## src/rtl/shift_pkg.sv

```systemverilog
// Shared types for the execute-stage shift unit.
// Rotate support for ops 6/7 is enabled by defining SHIFT_ROTATE_EN.
package shift_pkg;

    typedef enum logic [2:0] {
        SH_SLL   = 3'd0,
        SH_SRL   = 3'd1,
        SH_SRA   = 3'd2,
        SH_SLLV  = 3'd3,
        SH_SRLV  = 3'd4,
        SH_SRAV  = 3'd5,
        SH_ROTR  = 3'd6,
        SH_ROTRV = 3'd7
    } shop_t;

    typedef enum logic [1:0] {
        EMPTY = 2'd0,
        ONE   = 2'd1,
        TWO   = 2'd2
    } occ_t;

    function automatic logic is_var_op(input shop_t op);
        logic v;
        v = 1'b0;
        unique case (op)
            SH_SLLV, SH_SRLV, SH_SRAV, SH_ROTRV: v = 1'b1;
            default:                             v = 1'b0;
        endcase
        return v;
    endfunction

endpackage

```

## src/rtl/shift_rot_core.sv

```systemverilog
// Combinational shifter: SLL/SRL/SRA, plus rotate-right when SHIFT_ROTATE_EN
// is defined (otherwise ops 6/7 decode as logical right shifts).
module shift_rot_core
    import shift_pkg::*;
#(
    parameter int DATA_WIDTH  = 32,
    parameter int SHAMT_WIDTH = 5
) (
    input  logic [DATA_WIDTH-1:0]  in_val,
    input  logic [SHAMT_WIDTH-1:0] shamt,
    input  shop_t                  op,
    output logic [DATA_WIDTH-1:0]  out_val
);

    logic [DATA_WIDTH-1:0] sll_v;
    logic [DATA_WIDTH-1:0] srl_v;
    logic [DATA_WIDTH-1:0] sra_v;
    logic [DATA_WIDTH-1:0] rot_v;

    assign sll_v = in_val << shamt;
    assign srl_v = in_val >> shamt;
    assign sra_v = DATA_WIDTH'($signed(in_val) >>> shamt);

`ifdef SHIFT_ROTATE_EN
    // Shifting the doubled word wraps the low bits back into the top.
    assign rot_v = DATA_WIDTH'({in_val, in_val} >> shamt);
`else
    assign rot_v = srl_v;
`endif

    always_comb begin
        out_val = srl_v;
        unique case (op)
            SH_SLL, SH_SLLV:   out_val = sll_v;
            SH_SRL, SH_SRLV:   out_val = srl_v;
            SH_SRA, SH_SRAV:   out_val = sra_v;
            SH_ROTR, SH_ROTRV: out_val = rot_v;
            default:           out_val = srl_v;
        endcase
    end

endmodule

```

## src/rtl/shift_exec_stage.sv

```systemverilog
// Execute-stage shift unit with OUT + SKID registers; in_ready is registered.
// Define SHIFT_ROTATE_EN to make ops 6/7 rotate right.
module shift_exec_stage
    import shift_pkg::*;
#(
    parameter int DATA_WIDTH  = 32,
    parameter int SHAMT_WIDTH = 5,
    parameter int TAG_WIDTH   = 5
) (
    input  logic                   clock,
    input  logic                   reset_n,
    input  logic                   flush,
    input  logic                   in_valid,
    output logic                   in_ready,
    input  logic [2:0]             in_op,
    input  logic [DATA_WIDTH-1:0]  in_rs,
    input  logic [DATA_WIDTH-1:0]  in_rt,
    input  logic [SHAMT_WIDTH-1:0] in_shamt,
    input  logic [TAG_WIDTH-1:0]   in_dest,
    output logic                   out_valid,
    input  logic                   out_ready,
    output logic [DATA_WIDTH-1:0]  out_result,
    output logic [TAG_WIDTH-1:0]   out_dest
);

    shop_t                  op;
    logic [SHAMT_WIDTH-1:0] amt;
    logic [DATA_WIDTH-1:0]  res;
    logic                   unused_rs_hi;

    assign op           = shop_t'(in_op);
    assign amt          = is_var_op(op) ? in_rs[SHAMT_WIDTH-1:0] : in_shamt;
    assign unused_rs_hi = ^in_rs[DATA_WIDTH-1:SHAMT_WIDTH];

    shift_rot_core #(
        .DATA_WIDTH (DATA_WIDTH),
        .SHAMT_WIDTH(SHAMT_WIDTH)
    ) u_core (
        .in_val (in_rt),
        .shamt  (amt),
        .op     (op),
        .out_val(res)
    );

    occ_t                  occ_q, occ_d;
    logic                  in_ready_q, in_ready_d;
    logic                  out_valid_q, out_valid_d;
    logic [DATA_WIDTH-1:0] out_result_q, out_result_d;
    logic [TAG_WIDTH-1:0]  out_dest_q, out_dest_d;
    logic [DATA_WIDTH-1:0] skid_result_q, skid_result_d;
    logic [TAG_WIDTH-1:0]  skid_dest_q, skid_dest_d;
    logic                  accept;
    logic                  drain;

    assign accept = in_valid && in_ready_q;
    assign drain  = out_valid_q && out_ready;

    always_comb begin
        occ_d         = occ_q;
        out_result_d  = out_result_q;
        out_dest_d    = out_dest_q;
        skid_result_d = skid_result_q;
        skid_dest_d   = skid_dest_q;
        if (flush) begin
            occ_d         = EMPTY;
            skid_result_d = '0;
            skid_dest_d   = '0;
        end else begin
            unique case (occ_q)
                EMPTY: begin
                    if (accept) begin
                        occ_d        = ONE;
                        out_result_d = res;
                        out_dest_d   = in_dest;
                    end
                end
                ONE: begin
                    if (accept && drain) begin
                        out_result_d = res;
                        out_dest_d   = in_dest;
                    end else if (accept) begin
                        occ_d         = TWO;
                        skid_result_d = res;
                        skid_dest_d   = in_dest;
                    end else if (drain) begin
                        occ_d = EMPTY;
                    end
                end
                TWO: begin
                    if (drain) begin
                        occ_d         = ONE;
                        out_result_d  = skid_result_q;
                        out_dest_d    = skid_dest_q;
                        skid_result_d = '0;
                        skid_dest_d   = '0;
                    end
                end
                default: occ_d = EMPTY;
            endcase
        end
        out_valid_d = (occ_d != EMPTY);
        in_ready_d  = (occ_d != TWO);
    end

    always_ff @(posedge clock or negedge reset_n) begin
        if (!reset_n) begin
            occ_q         <= EMPTY;
            in_ready_q    <= 1'b1;
            out_valid_q   <= 1'b0;
            out_result_q  <= '0;
            out_dest_q    <= '0;
            skid_result_q <= '0;
            skid_dest_q   <= '0;
        end else begin
            occ_q         <= occ_d;
            in_ready_q    <= in_ready_d;
            out_valid_q   <= out_valid_d;
            out_result_q  <= out_result_d;
            out_dest_q    <= out_dest_d;
            skid_result_q <= skid_result_d;
            skid_dest_q   <= skid_dest_d;
        end
    end

    assign in_ready   = in_ready_q;
    assign out_valid  = out_valid_q;
    assign out_result = out_result_q;
    assign out_dest   = out_dest_q;

endmodule

```

## config.mk

```make
export PLATFORM = ihp-sg13g2
export DESIGN_NAME = shift_exec_stage
export DESIGN_NICKNAME = d
export VERILOG_FILES = /design/src/rtl/shift_pkg.sv /design/src/rtl/shift_rot_core.sv /design/src/rtl/shift_exec_stage.sv
export SDC_FILE = /design/constraint.sdc
export NUM_CORES = 1
export LEC_CHECK = 0
export ABC_AREA = 1
export BUFFER_PORTS_ARGS = -buffer_cell sg13g2_buf_1
export CELL_PAD_IN_SITES_DETAIL_PLACEMENT = 1
export CELL_PAD_IN_SITES_GLOBAL_PLACEMENT = 1
export CORE_MARGIN = 20
export CORE_UTILIZATION = 44
export DETAILED_ROUTE_END_ITERATION = 8
export GPL_TIMING_DRIVEN = 0
export PLACE_DENSITY = 0.81
export SKIP_CTS_REPAIR_TIMING = 1
export SYNTH_ARGS = -nofsm -noshare
export SYNTH_HDL_FRONTEND = slang
export SYNTH_SLANG_ARGS = --single-unit
export TNS_END_PERCENT = 50
```

## constraint.sdc

```tcl
create_clock -name clock -period 2 [get_ports clock]
set_clock_uncertainty 0.2 [all_clocks]
set_input_delay 0 -clock clock [delete_from_list [all_inputs] [get_ports clock]]
set_output_delay 0 -clock clock [all_outputs]
set_load 0.01 [all_outputs]
```

# [After elaboration in Yosys (flattened, before gate mapping)]
# Cells that the tools add are included.
# Widths: inputs -> output; s select.
[word_totals] ff_bits=78 elab_cells=67
[classes] eq_ne=16 n_shift=3 mux=26 bitwise_logic=1 reduce_logical=14
[ops] operator="$mux 32" count=6
[ops] operator="$pmux 32 s3" count=2
[ops] operator="$pmux 32 s2" count=1
[ops] operator="$mux 5" count=7
[ops] operator="$shl 32x5->32" count=1
[ops] operator="$shr 32x5->32" count=1
[ops] operator="$sshr 32x5->32" count=1
[ops] operator="$pmux 5 s3" count=1
[ops] operator="$eq 3x3->1 const B" count=4
[ops] operator="$mux 2" count=6
[ops] operator="$pmux 5 s2" count=1
[ops] operator="$ne 3x3->1 const B" count=3
[ops] operator="$ne 2x2->1 const B" count=4
[ops] operator="$reduce_or 4->1" count=2
[ops] operator="$eq 3x2->1 const B" count=2
[ops] operator="$pmux 2 s3" count=1
[ops] operator="$reduce_bool 3->1" count=2
[ops] operator="$reduce_and 5->1" count=1
[ops] operator="$reduce_and 4->1" count=1
[ops] operator="$reduce_or 2->1" count=2
[ops] operator="$eq 3x1->1 const B" count=1
[ops] operator="$logic_and 1x1->1" count=3
[ops] operator="$logic_not 3->1" count=1
[ops] operator="$eq 2x1->1 const B" count=1
[ops] operator="5 further kinds" count=5

# [Longest topological paths before layout]
# Gate-level depths: netlist of run 1.
[depth] word_depth=10 ltp_mapped=20 depth_no_buf=19

# [Modules after synthesis]
# From an unflattened synthesis of run 1, not the netlist that was laid out.
[hier_totals] hier_cells=1316 area_unflattened_um2=14935.9
[by_module_without_submodules] mod="shift_exec_stage" n_inst=1 cells_each=528 area_per_inst_um2=7945.3 seq_area_each_um2=3821.1
[by_module_without_submodules] mod="shift_rot_core" n_inst=1 cells_each=788 area_per_inst_um2=6990.7 seq_area_each_um2=0.0

# [Worst setup path before layout of run 1]
# OpenSTA, ideal clock, no wires.
[synth_timing] path_type="input to register" from="input in_op[1]" to="register out_result_q[29], in the netlist out_result[29]" setup_time_ns=0.123 t_arrival_ns=1.161 path_slack_ns=0.516 stages=17 path_cell_list="inv_2 > nand2_2 > nand2_2 > buf_8 > o21ai_1 > buf_8 > buf_16 > buf_8 > nand3_1 > nand3_1 > o21ai_1 > nand2_1 > nand3_1 > o21ai_1 > nand2_2 > nand2_1 > a21oi_1"
[synth_via] elab_chain_len=8 word_cells_on_any_way=21
[synth_lines] element="start, declared" line_no="shift_exec_stage.sv:15" rtl="input logic [2:0] in_op,"
[synth_lines] element="$eq 3x2->1 / $eq 3x3->1 (equally long branches)" line_no="shift_pkg.sv:25, shift_rot_core.sv:33"
[synth_lines] element="$reduce_or 4->1" line_no="shift_pkg.sv:25" rtl="unique case (op)"
[synth_lines] element="$mux 1" line_no="shift_pkg.sv:25"
[synth_lines] element="$mux 5" line_no="shift_exec_stage.sv:32" rtl="assign amt = is_var_op(op) ? in_rs[SHAMT_WIDTH-1:0] : in_shamt;"
[synth_lines] element="$shl 32x5->32 (tied with other cells)" line_no="shift_rot_core.sv:20" rtl="assign sll_v = in_val << shamt;"
[synth_lines] element="$pmux 32 s3 (*)" line_no="shift_rot_core.sv:33" rtl="unique case (op)"
[synth_lines] element="$mux 32, on equally long branches" line_no="shift_exec_stage.sv:78, shift_exec_stage.sv:71"
[synth_lines] element="$pmux 32 s3 (*)" line_no="shift_exec_stage.sv:69" rtl="unique case (occ_q)"
[synth_lines] element="end signal, assigned" line_no="shift_exec_stage.sv:118" rtl="out_result_q <= out_result_d;"
[synth_lines] element="end, declared" line_no="shift_exec_stage.sv:48" rtl="logic [DATA_WIDTH-1:0] out_result_q, out_result_d;"
# Every way passes the cells marked *; elsewhere a longest branch is shown, timed or not. The select of a mux whose other input is x is not followed.
# A chain may end at the register's enable or synchronous reset.

# [Worst setup path after layout of run 1]
[layout_timing] from="input in_op[1]" to="register skid_result_q[14]"
[layout_via] elab_chain_len=10 word_cells_on_any_way=22
[layout_lines] element="$eq 3x2->1 / $eq 3x3->1 (equally long branches)" line_no="shift_pkg.sv:25, shift_rot_core.sv:33"
[layout_lines] element="$reduce_or 4->1" line_no="shift_pkg.sv:25"
[layout_lines] element="$mux 1" line_no="shift_pkg.sv:25"
[layout_lines] element="$mux 5" line_no="shift_exec_stage.sv:32"
[layout_lines] element="$shl 32x5->32 (tied with other cells)" line_no="shift_rot_core.sv:20"
[layout_lines] element="$pmux 32 s3 (*)" line_no="shift_rot_core.sv:33"
[layout_lines] element="$mux 32 (*)" line_no="shift_exec_stage.sv:81" rtl="end else if (accept) begin"
[layout_lines] element="$mux 32 (*)" line_no="shift_exec_stage.sv:78" rtl="if (accept && drain) begin"
[layout_lines] element="$pmux 32 s2 (*)" line_no="shift_exec_stage.sv:69"
[layout_lines] element="$mux 32 (*)" line_no="shift_exec_stage.sv:64" rtl="if (flush) begin"
[layout_lines] element="end signal, assigned" line_no="shift_exec_stage.sv:120" rtl="skid_result_q <= skid_result_d;"
[layout_lines] element="end, declared" line_no="shift_exec_stage.sv:50" rtl="logic [DATA_WIDTH-1:0] skid_result_q, skid_result_d;"
# Marked as above.

==> results of run 1 <==
[power by group through the flow]
stage	sequential, mW	combinational, mW	clock [mW]
2_1_floorplan	2.88	1.17	0
3_3_place_gp	2.84	1.92	0
4_1_cts	2.83	2.09	1.72
3_5_place_dp	2.85	2.06	0
5_1_grt	2.86	2.52	1.78
6_report	2.83	2.33	1.70
[final cells by class]
cell class	instances	area, um^2	area share [%]
clock buffer	17	749	4.50
timing repair buffer	225	2290	13.8
inverter	56	328	1.97
buffer	76	1190	7.13
multi-input combinational	964	8260	49.6
sequential	78	3820	23.0
clock inverter	2	10.9	0.0654
[sequential cells by signal (all words and copies together), names as in the netlist]
register	count
out_result	32
skid_result_q	32
out_dest	5
skid_dest_q	5
occ_q	2
in_ready	1
out_valid	1
[through the flow]
| stage | util [%] | setup slack [ns] |
|---|---|---|
| final | 56.2 | 0.0525 |
| after global placement | 47.6 | -0.337 |
| after floorplan | - | 0.516 |
| after detailed placement | 49.7 | -1.19 |
| after global routing | 56.2 | -0.0395 |
| after CTS | 52.3 | -0.890 |
[worst max-delay path: cells and delay by family]
kind,cells,cell delay [ns]
and+or+nand+nor,9,0.93
buffers and inverters,10,0.84
AOI/OAI and AO/OA,1,0.12
[path summary, 6_finish.rpt]
kind                                          from                             to  slack [ns]  cells past startpoint
max                                       in_op[1]  skid_result_q[14]$_DFFE_PN0P_        0.05                     20
min                                       in_op[1]      out_result[6]$_DFFE_PN0P_        0.07                      9
max reg2reg                    out_valid$_DFF_PN0_  skid_result_q[21]$_DFFE_PN0P_        0.12                     12
min reg2reg                out_dest[4]$_DFFE_PN0P_        out_dest[4]$_DFFE_PN0P_        0.08                      2
max in group asynchronous                  reset_n      out_result[2]$_DFFE_PN0P_        0.68                      5
min in group asynchronous                  reset_n     skid_dest_q[1]$_DFFE_PN0P_        0.31                      3
[layer usage]
metal / wire, um / share of wire [%] / up-vias / GRT usage [%]
Metal1: - / - / 4433 / -
Metal2: 22400 / 46 / 4559 / 31.3
Metal3: 23400 / 48 / 470 / 24.0
Metal4: 2970 / 6.0 / 20 / 0.474
Metal5: 278 / 0.57 / - / 0
[placed cells by master, fill, tap and decap left out, types with 35 or more instances in the layout]
master      n
nand2_1   338
buf_1     179
nand3_1   176
a21oi_1   124
nor2_1     88
o21ai_1    78
dfrbpq_1   78
nand2_2    54
inv_1      51
buf_2      42
buf_8      35
[cells by family (layout without fill, tap and decap cells)]
| logic type | Yosys count | in the layout | share of synthesized area (%) |
|---|---|---|---|
| buf+inv | 132 | 376 | 10.8 |
| compound gates | 232 | 232 | 16.3 |
| simple gates | 731 | 731 | 44.4 |
| mux | 1 | 1 | 0.135 |
| flops | 78 | 78 | 28.4 |
==> results.md, run 1 <==
- Drt wl/cell: between 30 and 40 um
- Hold Path Class: in -> reg
- H-tree depth: 4
- Final worst path period share: 97.4%
- N_taps: 0
- Area delta synth->final: 23.9%
- CP most frequent cell: buf_8
- Post-Syn Instances: 1174
- Area of the die: around 0.046 mm^2
- Crit path kind: in -> reg
- Sequential power share: between 40% and 50%
- Die W: between 200 and 250 um
- Final ANT Viol Nets: 0
- Total grt overflow: 0
- Synth area leaders: dfrbpq_1 (28%), nand2_1 (19%), nand3_1 (12%)
- Post-synth top cells: nand2_1 (354), nand3_1 (176), a21oi_1 (128)
- Synth top area share: between 20 and 30%
- Post-placement cell area: approximately 0.015 mm^2
- Inst Count DP: 1353
- CTS Sinks: 78
- Diode count: 0
- Violations in the final reports: max-fanout violations
- Final TNS setup: 0 ns
- Crit path capture type: register
- Most common cell in the netlist: nand2_1
- Leakage: between 700 and 800 nW
- RSZ-0062 raised after global routing: true
- Final Hold Viols: 0
- Worst vdd ir: between 6 and 7 mV
- I/O pins: approximately 120
- Root Buffer: buf_8
- Combinational cell fraction of total power: around 34%
- FILL cells: about 2300
- Ys Warns: 1
- Drt pass-1 iters: 4
- Vias in the first global route: a little over 9000
- Register area share after synthesis: 28.4%
- Max-fanout violation count: 1
- CP Cell Sequence: buf_16, inv_8, nand2_2, nand2_2, buf_8, buf_16, nand2b_1, nor2b_2, buf_8, buf_4, buf_8, buf_4, buf_8, buf_8, nand3_1, nand3_1, nand3_1, nand2b_1, nand2b_1, o21ai_1
- Max capacitance violation total: 0
- Max frequency: between 500 and 600 MHz
- Psw: between 2 and 2.5 mW
- Internal Pwr Total: about 4.8 mW
- Nets: 1500
- Finished Cell Area: 0.0166 mm^2
- FF+latch count, synth: 78
- Core area: approximately 0.03 mm^2
- Fin crit period: slightly below 2 ns
- Status: finished with violations
- Hold WS: 0.0733 ns
- Die Y: 215 um
- Setup violators final: 0
- Initial core utilization: 45.3%
- Cell Pwr Density: slightly above 400 mW/mm^2
- Layout cell share with drive strength beyond 1: between 10% and 20%
- Initial DRC count: 699
- CP peak stage delay: between 0.15 and 0.2 ns
- Ys flop type: dfrbpq_1
- Post-synth top area cell: dfrbpq_1
- Syn Std Cell Area: between 0.01 and 0.015 mm^2
- Largest net degree at the start of global routing: 17
- Slew headroom: between 80% and 90%
- Post-Syn Nets: 1256
- Num rows: 45
- GRT Util Overall: between 10% and 20%
- Final slew viol count: 0
- Clock power frac: 24.8%
- Worst path required time: ~2.0 ns
- Via-per-instance ratio: 6.69
- Num CTS Buffers: 17
- Post-DP HPWL: between 30 and 40 mm
- Total power: between 6 and 7 mW
- Clk slew on worst S/H paths: around 0.030 ns
- Drt drc: 0
- Worst Path Arrival: 1.91 ns
- TritonCTS clock tree: built
- Sw Share: 30.7%
- Vias: around 9500
- Global-route wire length before repair: between 70 and 80 mm
- Buffers on Ports: slightly above 90
- Crit start category: input port
- Clock tree buffer depth: 2
- WL final: around 49 mm
- Crit-path slowest cell: nand3_1
- Worst-path maximum fanout: 8
- Syn Area/Cell: approximately 11 um^2
- Routability cong.: 0.561
- Worst-margin pin slew: around 0.33 ns
- Distinct cells, synth: 31
- Initial antenna violation count: 0
- Worst skew pair latency: around 0.30 ns
- Non-filler instance count after layout: around 1400
Power figures use the tool's default switching activity.
==> run 2: changes to the inputs <==
--- a/config.mk
+++ b/config.mk
@@ -10,10 +10,10 @@
 export CELL_PAD_IN_SITES_DETAIL_PLACEMENT = 1
 export CELL_PAD_IN_SITES_GLOBAL_PLACEMENT = 1
 export CORE_MARGIN = 20
-export CORE_UTILIZATION = 44
+export CORE_UTILIZATION = 25
 export DETAILED_ROUTE_END_ITERATION = 8
 export GPL_TIMING_DRIVEN = 0
-export PLACE_DENSITY = 0.81
+export PLACE_DENSITY = 0.5
 export SKIP_CTS_REPAIR_TIMING = 1
 export SYNTH_ARGS = -nofsm -noshare
 export SYNTH_HDL_FRONTEND = slang
==> results.md, run 2 (synthesized netlist as in run 1, its figures left out) <==
- Fin crit period: a little under 2 ns
- Crit-path slowest cell: nand3_1
- Worst-margin pin slew: between 0.3 and 0.4 ns
- Violations in the final reports: max-fanout violations
- Final worst path period share: about 98%
- Clk slew on worst S/H paths: around 0.03 ns
- Vias in the first global route: between 9000 and 10000
- H-tree depth: 4
- Final slew viol count: 0
- Area of the die: ~0.074 mm^2
- Drt pass-1 iters: 5
- Global-route wire length before repair: around 76 mm
- Finished Cell Area: between 0.015 and 0.02 mm^2
- Root Buffer: buf_8
- Worst vdd ir: about 3.8 mV
- Initial core utilization: 25.6%
- Largest net degree at the start of global routing: 17
- Clock tree buffer depth: 2
- GRT Util Overall: 9.37%
- N_taps: 0
- Die W: ~270 um
- Total grt overflow: 0
- WL final: ~53 mm
- CP most frequent cell: buf_4
- Pre-CTS setup slack: -1.39 ns
- Most frequent cells in the layout: nand2_1 (332), buf_1 (186), nand3_1 (176)
- Final TNS setup: 0 ns
- Via-per-instance ratio: approximately 6.3
- Diode count: 0
- Crit path capture type: register
- Worst Path Arrival: between 1.5 and 2 ns
- Nets: ~1500
- Hold Path Class: in -> reg
- Worst path bufs/invs: 12
- Leakage: roughly 2200 nW
- Status: finished with violations
- Cell Pwr Density: around 410 mW/mm^2
- Crit path kind: in -> reg
- Initial antenna violation count: 0
- Area delta synth->final: 26.2%
- Layout cell share with drive strength beyond 1: between 15 and 20%
- CP Cell Sequence: buf_8, inv_4, nand2_2, nand2_2, buf_8, buf_16, o21ai_1, buf_8, inv_2, buf_8, buf_4, buf_4, buf_4, buf_4, buf_4, nand3_1, nand3_1, nand3_1, nand2_1, a22oi_1
- Top delay family on crit path: buffers and inverters
- Num CTS Buffers: 17
- Drt drc: 0
- Crit start category: input port
- CP peak stage delay: 0.21 ns
- Worst path required time: 1.97 ns
- Hold WS: between 0.08 and 0.09 ns
- Core area: 0.0525 mm^2
- Routability cong.: 0.505
- Initial DRC count: roughly 500
- Die Y: approximately 270 um
- FILL cells: ~4000
- CTS Sinks: just under 80
- Fin worst setup slack: between 0.04 and 0.05 ns
- Max capacitance violation total: 0
- Max frequency: 511 MHz
- Max-fanout violation count: 1
- I/O pins: 121
- Worst skew pair latency: approximately 0.29 ns
- TritonCTS clock tree: built
- Final Hold Viols: 0
- Slew headroom: 87.0%
- Drt wl/cell: around 37 um
- Buffers on Ports: 93
- Worst-path maximum fanout: 8
- Final ANT Viol Nets: 0
- Setup violators final: 0
- Post-DP HPWL: roughly 45 mm
- Vias: about 9000
- Num rows: 60
- Post-placement cell area: about 0.015 mm^2
- Most common cell after layout, fill and taps aside: nand2_1
==> run 2: cell count changes in the layout (fill, tap and decap cells not counted), moves of 2 or more <==
cell     before  now
buf_2        42   31
buf_16       26   30
nand2_1     338  332
a21oi_2       7   12
buf_1       179  186
buf_4        26   31
inv_4         0    2
nand2_2      54   60
buf_8        35   37
a21oi_1     124  119
==> run 2: report_power, final <==
| part | total (mW) | internal [mW] | switching (mW) |
|---|---|---|---|
| Combinational | 2.39 | 0.920 | 1.47 |
| Sequential | 2.82 | 2.69 | 0.138 |
| Clock | 1.74 | 1.20 | 0.535 |
| Total | 6.95 | 4.81 | 2.14 |
==> run 2: area by class of cell <==
class                      count  area, um^2  share of cell area [%]
sequential                    78        3820                    22.5
buffer                        74        1180                    6.93
timing repair buffer         235        2570                    15.1
clock buffer                  17         749                    4.42
inverter                      56         325                    1.92
multi-input combinational    964        8310                    49.0
clock inverter                 2        10.9                  0.0642
==> run 2: worst reg2reg max path: stages (launching register included) <==
cell and delay (ns):
dfrbpq_1 0.20, inv_1 0.05, nor2_1 0.13, a221oi_1 0.14, nand2_1 0.05, buf_1 0.14, buf_1 0.13, buf_1 0.20
buf_1 0.17, buf_2 0.17, a22oi_1 0.10
==> run 2: metal layers <==
metal | global-route usage [%] | routed length, um | vias to the layer above
Metal1 | - | - | 4456
Metal2 | 20.7 | 25200 | 4383
Metal3 | 17.0 | 26500 | 193
Metal4 | 0.0293 | 1250 | 9
Metal5 | 0 | 60 | -
==> run 2: final timing paths <==
| path | end | cells past startpoint | slack (ns) | startpoint |
|---|---|---|---|---|
| max in group asynchronous | skid_result_q[6]$_DFFE_PN0P_ | 6 | 0.50 | reset_n |
| worst max-delay path | out_result[15]$_DFFE_PN0P_ | 20 | 0.04 | in_op[1] |
| worst min-delay path | out_result[12]$_DFFE_PN0P_ | 8 | 0.08 | in_shamt[4] |
| worst max register to register | out_result[15]$_DFFE_PN0P_ | 10 | 0.18 | occ_q[0]$_DFF_PN0_ |
| worst min register to register | skid_result_q[10]$_DFFE_PN0P_ | 2 | 0.09 | skid_result_q[10]$_DFFE_PN0P_ |
| min in group asynchronous | skid_result_q[23]$_DFFE_PN0P_ | 3 | 0.26 | reset_n |
==> run 2: through the flow <==
| step | util, % | std cells | power [mW] |
|---|---|---|---|
| global placement | 26.9 | 1267 | 4.89 |
| CTS | 29.5 | 1373 | 6.74 |
| global route | 32.3 | 1426 | 7.32 |
| finish | 32.3 | 1426 | 6.95 |
| detailed placement | 28.1 | 1354 | 4.98 |
| floorplan | - | 1174 | 4.05 |
